## config.mk

```make
export PLATFORM = asap7
export DESIGN_NAME = counter_ctrl
export DESIGN_NICKNAME = d
export VERILOG_FILES = /design/src/rtl/counter_ctrl.sv
export SDC_FILE = /design/constraint.sdc
export NUM_CORES = 1
export LEC_CHECK = 0
export ABC_AREA = 1
export BUFFER_PORTS_ARGS = -buffer_cell BUFx2_ASAP7_75t_R
export CAP_MARGIN = 0
export CELL_PAD_IN_SITES_DETAIL_PLACEMENT = 0
export CELL_PAD_IN_SITES_GLOBAL_PLACEMENT = 2
export CORE_MARGIN = 1
export CORE_UTILIZATION = 42
export CORNER = BC
export DETAILED_ROUTE_END_ITERATION = 12
export MAX_ROUTING_LAYER = M5
export PLACE_DENSITY = 0.92
export SKIP_CTS_REPAIR_TIMING = 1
export SLEW_MARGIN = 20
export SYNTH_ARGS = -nofsm -noshare
export SYNTH_HDL_FRONTEND = slang
export SYNTH_SLANG_ARGS = --single-unit
```

## constraint.sdc

```tcl
# times in ps, capacitances in fF
create_clock -name clk -period 519 [get_ports clk]
set_input_delay 103.8 -clock clk [delete_from_list [all_inputs] [get_ports clk]]
set_output_delay 103.8 -clock clk [all_outputs]
set_load 5 [all_outputs]
```

## src/rtl/counter_ctrl.sv

```systemverilog
// counter_ctrl: command-driven sequencer for a free-running up-counter.
// START/PAUSE/RESUME/STOP arrive over a valid/ready handshake. The count runs
// against a terminal value in one-shot or periodic mode, optionally prescaled
// by TICK_DIV. Completion is reported as a done pulse plus a saturating
// completed-period count.
module counter_ctrl #(
  parameter int WIDTH    = 32,
  parameter int PCNT_W   = 16,
  parameter int TICK_DIV = 1
) (
  input  logic              clk,
  input  logic              reset,
  input  logic              cmd_valid,
  output logic              cmd_ready,
  input  logic [1:0]        cmd_op,
  input  logic [WIDTH-1:0]  limit,
  input  logic              periodic,
  output logic [WIDTH-1:0]  result,
  output logic              busy,
  output logic              done,
  output logic              cmd_err,
  output logic [PCNT_W-1:0] periods
);

  typedef enum logic [1:0] {S_IDLE, S_RUN, S_PAUSE, S_DONE} state_t;

  localparam logic [1:0] OP_START  = 2'b00;
  localparam logic [1:0] OP_PAUSE  = 2'b01;
  localparam logic [1:0] OP_RESUME = 2'b10;
  localparam logic [1:0] OP_STOP   = 2'b11;

  // Prescaler needs at least one bit even when every clock is a tick.
  localparam int            PW         = (TICK_DIV > 1) ? $clog2(TICK_DIV) : 1;
  localparam logic [PW-1:0] PRESC_LAST = PW'(TICK_DIV - 1);

  state_t              state_q, state_d;
  logic [WIDTH-1:0]    result_q, result_d;
  logic [WIDTH-1:0]    limit_q, limit_d;
  logic                mode_q, mode_d;
  logic [PCNT_W-1:0]   periods_q, periods_d;
  logic [PW-1:0]       presc_q, presc_d;
  logic                done_q, done_d;
  logic                err_q, err_d;
  logic                ready_q, ready_d;

  logic accept;
  logic tick;

  assign accept = cmd_valid & ready_q;
  assign tick   = (state_q == S_RUN) && (presc_q == PRESC_LAST);

  // Next-state logic: an accepted command pre-empts any tick in the same cycle.
  always_comb begin
    state_d   = state_q;
    result_d  = result_q;
    limit_d   = limit_q;
    mode_d    = mode_q;
    periods_d = periods_q;
    presc_d   = presc_q;
    done_d    = 1'b0;
    err_d     = 1'b0;
    // Ready is withheld for the single cycle following every accept.
    ready_d   = ~accept;

    if (accept) begin
      case (cmd_op)
        OP_START: begin
          limit_d   = limit;
          mode_d    = periodic;
          result_d  = '0;
          periods_d = '0;
          presc_d   = '0;
          state_d   = S_RUN;
        end
        OP_PAUSE: begin
          if (state_q == S_RUN) state_d = S_PAUSE;
          else                  err_d   = 1'b1;
        end
        OP_RESUME: begin
          if (state_q == S_PAUSE) begin
            state_d = S_RUN;
            presc_d = '0;
          end else begin
            err_d = 1'b1;
          end
        end
        OP_STOP: begin
          state_d = S_IDLE;
        end
      endcase
    end else if (state_q == S_RUN) begin
      if (tick) begin
        presc_d = '0;
        if (result_q != limit_q) begin
          result_d = result_q + WIDTH'(1);
        end else begin
          done_d = 1'b1;
          if (periods_q != '1) periods_d = periods_q + PCNT_W'(1);
          // One-shot parks on the limit; periodic wraps to zero and keeps running.
          if (mode_q) result_d = '0;
          else        state_d  = S_DONE;
        end
      end else begin
        presc_d = presc_q + PW'(1);
      end
    end
  end

  // State and output registers, cleared immediately by the async reset.
  always_ff @(posedge clk or posedge reset) begin
    if (reset) begin
      state_q   <= S_IDLE;
      result_q  <= '0;
      limit_q   <= '0;
      mode_q    <= 1'b0;
      periods_q <= '0;
      presc_q   <= '0;
      done_q    <= 1'b0;
      err_q     <= 1'b0;
      ready_q   <= 1'b1;
    end else begin
      state_q   <= state_d;
      result_q  <= result_d;
      limit_q   <= limit_d;
      mode_q    <= mode_d;
      periods_q <= periods_d;
      presc_q   <= presc_d;
      done_q    <= done_d;
      err_q     <= err_d;
      ready_q   <= ready_d;
    end
  end

  assign cmd_ready = ready_q;
  assign result    = result_q;
  assign busy      = (state_q == S_RUN) || (state_q == S_PAUSE);
  assign done      = done_q;
  assign cmd_err   = err_q;
  assign periods   = periods_q;

endmodule

```

After elaboration in Yosys (flattened, before gate mapping)
Index checks and enable logic that the tools add are counted.
{"block": "word_totals", "regBits": 87, "input_bits": 38}
{"block": "op_classes", "add_sub_neg": 3, "n_eq_ne": 13, "mux": 33, "n_bitwise": 3, "reduce_logical": 12}
{"op": "$mux W32", "n": 6}
{"op": "$mux W16", "n": 6}
{"op": "$add A32 B1 Y32 const B", "n": 1}
{"op": "$ne A32 B32 Y1", "n": 1}
{"op": "$add A16 B1 Y16 const B", "n": 1}
{"op": "$ne A16 B16 Y1 const B", "n": 1}
{"op": "$mux W2", "n": 7}
{"op": "$mux W1", "n": 11}
{"op": "$pmux W2 S4", "n": 1}
{"op": "$eq A2 B2 Y1 const B", "n": 3}
{"op": "$reduce_and A6 Y1", "n": 1}
{"op": "$reduce_bool A2 Y1", "n": 3}
{"op": "$reduce_and A5 Y1", "n": 1}
{"op": "$eq A2 B1 Y1 const B", "n": 2}
{"op": "$ne A2 B1 Y1 const B", "n": 2}
{"op": "$ne A2 B2 Y1 const B", "n": 2}
{"op": "$pmux W1 S2", "n": 2}
{"op": "$reduce_and A4 Y1", "n": 1}
{"op": "$ne A3 B1 Y1 const B", "n": 1}
{"op": "$ne A3 B3 Y1 const B", "n": 1}
{"op": "$reduce_and A3 Y1", "n": 1}
{"op": "$reduce_bool A3 Y1", "n": 1}
{"op": "$logic_not A2 Y1", "n": 1}
{"op": "$not A1 Y1", "n": 2}
{"op": "other kinds (5)", "n": 5}

Longest topological paths before layout
Gate-level depths: netlist (run 1).
{"block": "logic_depth", "ltp_word": 6, "mapped_depth": 12}

Worst setup path after synthesis (run 1)
Ideal clock, no wire load.
{"block": "synth_timing", "path_type": "input port to flip-flop", "from": "input port cmd_valid", "to": "register periods_q[7] (netlist: periods[7])", "setup_ps": 6.3, "arrival_ps": 253.1, "required_time_ps": 512.7, "slack_ps": 259.6, "path_stages": 10, "n_path_buf": 2, "path_cell_list": "INVx1 > NOR2x1 > INVx2 > AND3x1 > AO31x2 > BUFx6f > INVx2 > NAND2x2 > BUFx6f > OAI21x1"}
{"block": "synth_between", "elab_chain_cells": 3}
{"item": "from (decl)", "line": "13", "text": "input logic cmd_valid,"}
{"item": "$and A1 B1 Y1 *", "line": "49", "text": "assign accept = cmd_valid & ready_q;"}
{"item": "$ne A2 B1 Y1 (no source line), or another cell as far along"}
{"item": "$reduce_and A5 Y1 (no source line)"}
{"item": "to (signal assigned)", "line": "126", "text": "periods_q <= periods_d;"}
{"item": "to (decl)", "line": "40", "text": "logic [PCNT_W-1:0] periods_q, periods_d;"}
Mark *: on every way between the ends. The rest lies on a longest branch, timed or not.
A chain may end at the register's enable or synchronous reset.

Worst setup path in the final report (run 1)
{"block": "layout_timing", "from": "input port cmd_valid", "to": "register result_q[25] (netlist: result[25])"}
{"block": "layout_between", "elab_chain_cells": 3}
{"item": "$and A1 B1 Y1 *", "line": "49"}
{"item": "$ne A2 B1 Y1 (no source line), or another cell as far along"}
{"item": "$reduce_and A4 Y1 (no source line)"}
{"item": "to (signal assigned)", "line": "123", "text": "result_q <= result_d;"}
{"item": "to (decl)", "line": "37", "text": "logic [WIDTH-1:0] result_q, result_d;"}
Marks and branches as above.

==> results.md, run 1 <==
* Final GP Congestion at 0.624
* Clock slew at reported path FFs at 19 ps
* Yosys reg bits at 87
* Crit path largest cell delay at 53 ps
* Post-synthesis compound-gate area fraction at 0.174
* Worst slack, placed at 132 ps
* Gr usage total at 0.104
* Grt ovf at 0
* Mapped Area at 88.4 sq um
* Final setup viols at 0
* Wire length on M3 at 829 um
* Fraction of layout cells with a size suffix above 1 at 0.309
* Worst hold-check path type: reg2reg
* HPWL Detailed at 1320 um
* Max-Cap Viols at 0
* Largest net degree at the start of global routing at 67
* Peak VDD IR at 2.06 mV
* # nets final at 843
* Pre-antenna DRT Iters at 4
* PnR Total Power at 0.963 mW
* Max-slew headroom at 0.377
* Die boundary height at 16.5 um
* Post-synthesis adder-cell area fraction at 0
* Routed wl M4 at 107 um
* Worst Path Required at 560 ps
* Crit-path cells: BUFx2, INVx1, NOR2x1, INVx2, AND2x2, AOI21x1, BUFx3, INVx4, NAND2x1, OAI21x1
* Core area at 207 sq um
* Clk Latency, worst-skew pair at 50 ps
* Power per cell area at 9500 mW/mm^2
* Largest family of logic cells by synthesized area: simple AND/OR/NAND/NOR gates
* Syn Area/Cell at 0.138 sq um
* Synth area leader: DFFASRHQNx1
* WL final at 1730 um
* Syn. warnings at 1
* Highest routed layer: M5
* Final Hold Viols at 0
* P_leak at 52.9 nW
* Post-Syn Instances at 640
* First-pass GRT wire length at 2770 um
* # H-tree levels at 3
* Outcome: completed
* Final Max Tran Viols at 0
* Worst Setup End Kind: flop
* Starting Density at 0.427
* RSZ-0062 raised after global routing: no
* TritonCTS clock tree: done
* ANT nets after route at 0
* Post-route clock period utilization at 0.665
* Die W at 16.5 um
* Routed len/inst at 1.89 um
* Skew final at 4.57 ps
* Simple-gate area share of the yosys netlist at 0.279
* # DRC at 0
* Worst Tran Pin Value at 199 ps
* Vias at 5872
* Synth async-reset ratio at 1.00
* Clock root buffer: BUFx4
* Ant diodes at 0
* Initial DRC count at 119
* Final instance area at 101 sq um
* IO buf count at 89
* IO Count at 90
* CP arrival at 386 ps
* CP Class: in2reg
* Die area at 272 sq um
* Top cells by area, synth: DFFASRHQNx1 37%, NAND2x1 11%, OAI21x1 9.1%
* P&R area growth vs syn at 14.7%
* Worst Path Max Fanout at 37
* Post-synth top area share at 0.373
* Unique masters post-synth at 32
* Time the worst path needs with I/O delays and setup at 345 ps
* XOR/XNOR Fraction of Synth Area at 0.106
* Most used DFF post-synth: DFFASRHQNx1
* Seq/Total Area, Yosys at 0.373
* Worst Path Buf+Inv at 5
* Cell Area, Placed at 99.6 sq um
* CTS buffer count at 9
* CP max-delay cell: INVx4
* Clk sink count at 87
* Vias per cell at 6.41
* TNS Setup at 0 ps
* Min setup slack post-route at 174 ps
* Vias in the first global route at 5651
* Critical path launch point type: input port
* Flop2flop setup slack at 199 ps
* M2 Wirelength at 721 um
* Cell Rows at 53
* Hold Slack at 38.3 ps
* Crit path max-delay family: buffers and inverters
* Max Fclk at 2900 MHz
* Longest Clk Path Bufs at 2
## logic make-up after synthesis
logic type,Yosys count
xor+xnor,58
flops,87
compound gates,140
buf+inv,100
other cells,1
simple gates,254
## cells in the final DEF (no fill, tap or decap)
cell         instances
NOR2x1              74
OA21x2              39
BUFx12               2
NAND3x1              9
INVx3                2
INVx2                6
NAND3x2              2
NAND2x2             13
OR2x2                3
AND2x2              17
BUFx3                2
TIEHIx1             87
DFFASRHQNx1         87
BUFx2               90
NAND2x1            107
OAI21x1             69
NOR3x1               4
OR4x1                4
BUFx4                9
OAI22x1              5
XOR2x1               3
AND4x1               3
OR4x2                1
INVx1               68
BUFx6f               1
AO21x1              21
INVx4                4
AND3x1              11
AOI21x1              5
AO31x2               1
NOR2x2               3
XOR2x2              50
OR3x1                3
XNOR2x2              5
## state kept, by name, indices dropped and copies added (netlist names)
signal / cells
cmd_err: 1
cmd_ready: 1
done: 1
limit_q: 32
mode_q: 1
periods: 16
presc_q: 1
result: 32
state_q: 2
## metal layers
| layer | vias up | global-route usage |
|---|---|---|
| M1 | 2248 | - |
| M2 | 3304 | 0.189 |
| M3 | 257 | 0.159 |
| M4 | 63 | 0.0171 |
| M5 | 0 | 0.0269 |
| M6 | 0 | - |
| M7 | - | - |
## Yosys cell counts, types with 3 or more instances
cell,instances
AND3x1,11
XOR2x2,50
NAND3x1,9
NOR2x1,74
BUFx3,4
DFFASRHQNx1,87
INVx1,69
BUFx4f,3
OR2x2,3
OAI22x1,5
OAI21x1,69
XNOR2x2,5
NAND2x2,13
OR4x1,5
BUFx2,11
BUFx6f,5
XOR2x1,3
OR3x1,3
AND2x2,17
NAND2x1,107
NOR3x1,4
AOI21x1,5
AND4x1,3
INVx2,5
NOR2x2,3
OA21x2,39
AO21x1,21
## through the flow
stage,util,instances
after global routing,0.489,916
after detailed placement,0.481,900
after floorplan,-,726
after CTS,0.489,916
final,0.489,916
after global placement,0.481,900
## area by class of cell
class / instances / area (sq um)
clock buffers: 12 / 1.46
clock inverters: 4 / 0.321
fillers: 1085 / 106
inverters: 76 / 3.50
multi-input cells: 452 / 49.4
flip-flops and latches: 87 / 33.0
well taps: 106 / 3.09
tie cells: 87 / 3.81
repair buffers: 92 / 6.81
## final timing paths
check                        endpoint  depth (start not counted)  startpoint
setup / recovery           result[25]                         10   cmd_valid
hold / removal                presc_q                          1     presc_q
setup reg to reg           result[20]                          8   cmd_ready
hold reg to reg               presc_q                          1     presc_q
max in group asynchronous  result[24]                          3       reset
min in group asynchronous        done                          2       reset
## power by group
group / switching, mW / internal, mW / leakage [nW]
registers: 0.0703 / 0.271 / 9.65
clock network: 0.0916 / 0.0743 / 1.41
logic: 0.258 / 0.198 / 41.8
total: 0.420 / 0.543 / 52.9
Note: power is estimated with default switching activity, not from simulation.
==> run 2: changes to the inputs <==
CORE_UTILIZATION = 36   (was 42)
PLACE_DENSITY = 0.85   (was 0.92)
clock period = 303 ps   (was 519 ps; I/O delays follow)
==> run 2 against run 1 <==
Cell area up 0.96%. Setup slack worse by 150 ps. Clock skew down 0.96 ps. Register-to-register slack worse by 170 ps.
==> results.md, run 2 (synthesis results as in run 1) <==
* Time the worst path needs with I/O delays and setup at 276 ps
* TNS Setup at 0 ps (unchanged)
* P_leak at 53.6 nW (+1.4%)
* TritonCTS clock tree: done
* # nets final at 850 (+0.83%)
* Grt ovf at 0 (unchanged)
* M2 Wirelength at 764 um (+6.0%)
* Vias per cell at 6.21 (-3.2%)
* HPWL Detailed at 1350 um (+2.2%)
* Critical path launch point type: flop
* RSZ-0062 raised after global routing: no
* Crit-path cells: XOR2x2, NOR2x1, NAND2x1, NOR2x1, NAND2x1, NOR2x1, AOI21x1, INVx4, NAND2x1, OAI21x1
* Ant diodes at 0 (unchanged)
* IO buf count at 89 (unchanged)
* Routed wl M4 at 113 um (+5.6%)
* CTS buffer count at 9 (unchanged)
* # H-tree levels at 3 (unchanged)
* # DRC at 0 (unchanged)
* Worst Path Max Fanout at 37 (unchanged)
* P&R area growth vs syn at 15.8%
* Die W at 17.7 um (+7.0%)
* Post-route clock period utilization at 0.912
* Vias in the first global route at 5428 (-3.9%)
* IO Count at 90 (unchanged)
* Cell Rows at 57 (+7.5%)
* Worst hold-check path type: in2reg
* CP Class: reg2reg
* Final Hold Viols at 0 (unchanged)
* Worst Path Buf+Inv at 1 (-4)
* Outcome: completed
* Clk Latency, worst-skew pair at 49 ps (about the same)
* Final Max Tran Viols at 0 (unchanged)
* Fraction of layout cells with a size suffix above 1 at 0.315 (+0.00592)
* Crit path max-delay family: simple AND/OR/NAND/NOR gates
* Skew final at 3.61 ps (-0.960 ps)
* ANT nets after route at 0 (unchanged)
* First-pass GRT wire length at 2810 um (+1.4%)
* Crit path largest cell delay at 61 ps (+8 ps)
* Gr usage total at 0.0936 (-0.0107)
* Final core occ at 0.426 (-0.0633)
* Pre-antenna DRT Iters at 3 (-1)
* Longest Clk Path Bufs at 2 (unchanged)
* Max-Cap Viols at 0 (unchanged)
* Worst Tran Pin Value at 123 ps (-76.5 ps)
* WL final at 1760 um (+1.8%)
* Starting Density at 0.368 (-0.0588)
* Core area at 240 sq um (+16%)
* Peak VDD IR at 6.02 mV (+190%)
* Clk sink count at 87 (unchanged)
* Vias at 5779 (-1.6%)
* CP arrival at 318 ps (-68 ps)
* Clock slew at reported path FFs at 21 ps (+2 ps)
* Max-slew headroom at 0.616 (+0.239)
* Wire length on M3 at 824 um (-0.60%)
* CP max-delay cell: DFFASRHQNx1
* Die area at 312 sq um (+15%)
* Final GP Congestion at 0.578 (-7.5%)
* Worst Path Required at 345 ps (-215 ps)
* Most frequent cells in the layout: 107 x NAND2x1, 90 x BUFx2, 87 x DFFASRHQNx1, 87 x TIEHIx1, 74 x NOR2x1
* Max Fclk at 3620 MHz
* Clock root buffer: BUFx4
* Commonest non-fill, non-tap cell in the layout: NAND2x1
* Routed len/inst at 1.89 um (+0.15%)
* Largest net degree at the start of global routing at 40 (-40%)
* Final setup viols at 0 (unchanged)
* Power per cell area at 16300 mW/mm^2 (+71%)
* Initial DRC count at 80 (-33%)
* Worst Setup End Kind: flop
* Die boundary height at 17.7 um (+7.0%)
run 2: report_power, final:
part / switching [mW] / internal, mW / leakage [nW]
registers: 0.119 / 0.464 / 9.65
logic: 0.441 / 0.341 / 42.4
clock network: 0.158 / 0.141 / 1.55
total: 0.718 / 0.946 / 53.6
run 2: per-layer routing:
layer,vias up,global-route usage,part of all wire
M7,-,-,0
M1,2262,-,-
M2,3239,0.178,0.43
M5,0,0.0224,0.033
M4,60,0.0177,0.064
M6,0,-,0
M3,218,0.136,0.47
run 2: cell type report:
class	count	area [sq um]
Clock buffer	13	1.63
Clock inverter	3	0.277
Fill cell	1287	138
Inverter	76	3.50
Multi-Input combinational cell	452	49.4
Sequential cell	87	33.0
Tap cell	114	3.32
Tie cell	87	3.81
Timing Repair Buffer	99	7.42
run 2: worst paths after layout:
path / start / endpoint / slack (ps) / depth (start not counted)
min in group asynchronous: reset / limit_q[2] / 24 / 2
worst max register to register: result[16] / result[20] / 27 / 10
max in group asynchronous: reset / cmd_ready / 200 / 3
worst min register to register: presc_q / presc_q / 38 / 1
worst min-delay path: limit[5] / limit_q[5] / 23 / 2
worst max-delay path: result[16] / result[20] / 27 / 10
run 2: through the flow:
step	total power, mW	hold slack, ps	worst slack [ps]	area (sq um)	cells
final	1.66	22.9	26.7	102	931
after global routing	1.73	19.0	17.8	102	931
after CTS	1.68	20.8	35.4	102	931
after detailed placement	1.38	37.6	38.8	100	915
after global placement	1.38	39.1	36.7	100	915
after floorplan	1.28	35.4	14.3	92.1	726
run 2: worst reg2reg max path, stage by stage (launching register included):
cell	delay (ps)
DFFASRHQNx1	61
XOR2x2	34
NOR2x1	13
NAND2x1	13
NOR2x1	11
NAND2x1	17
NOR2x1	14
AOI21x1	17
INVx4	31
NAND2x1	49
OAI21x1	11
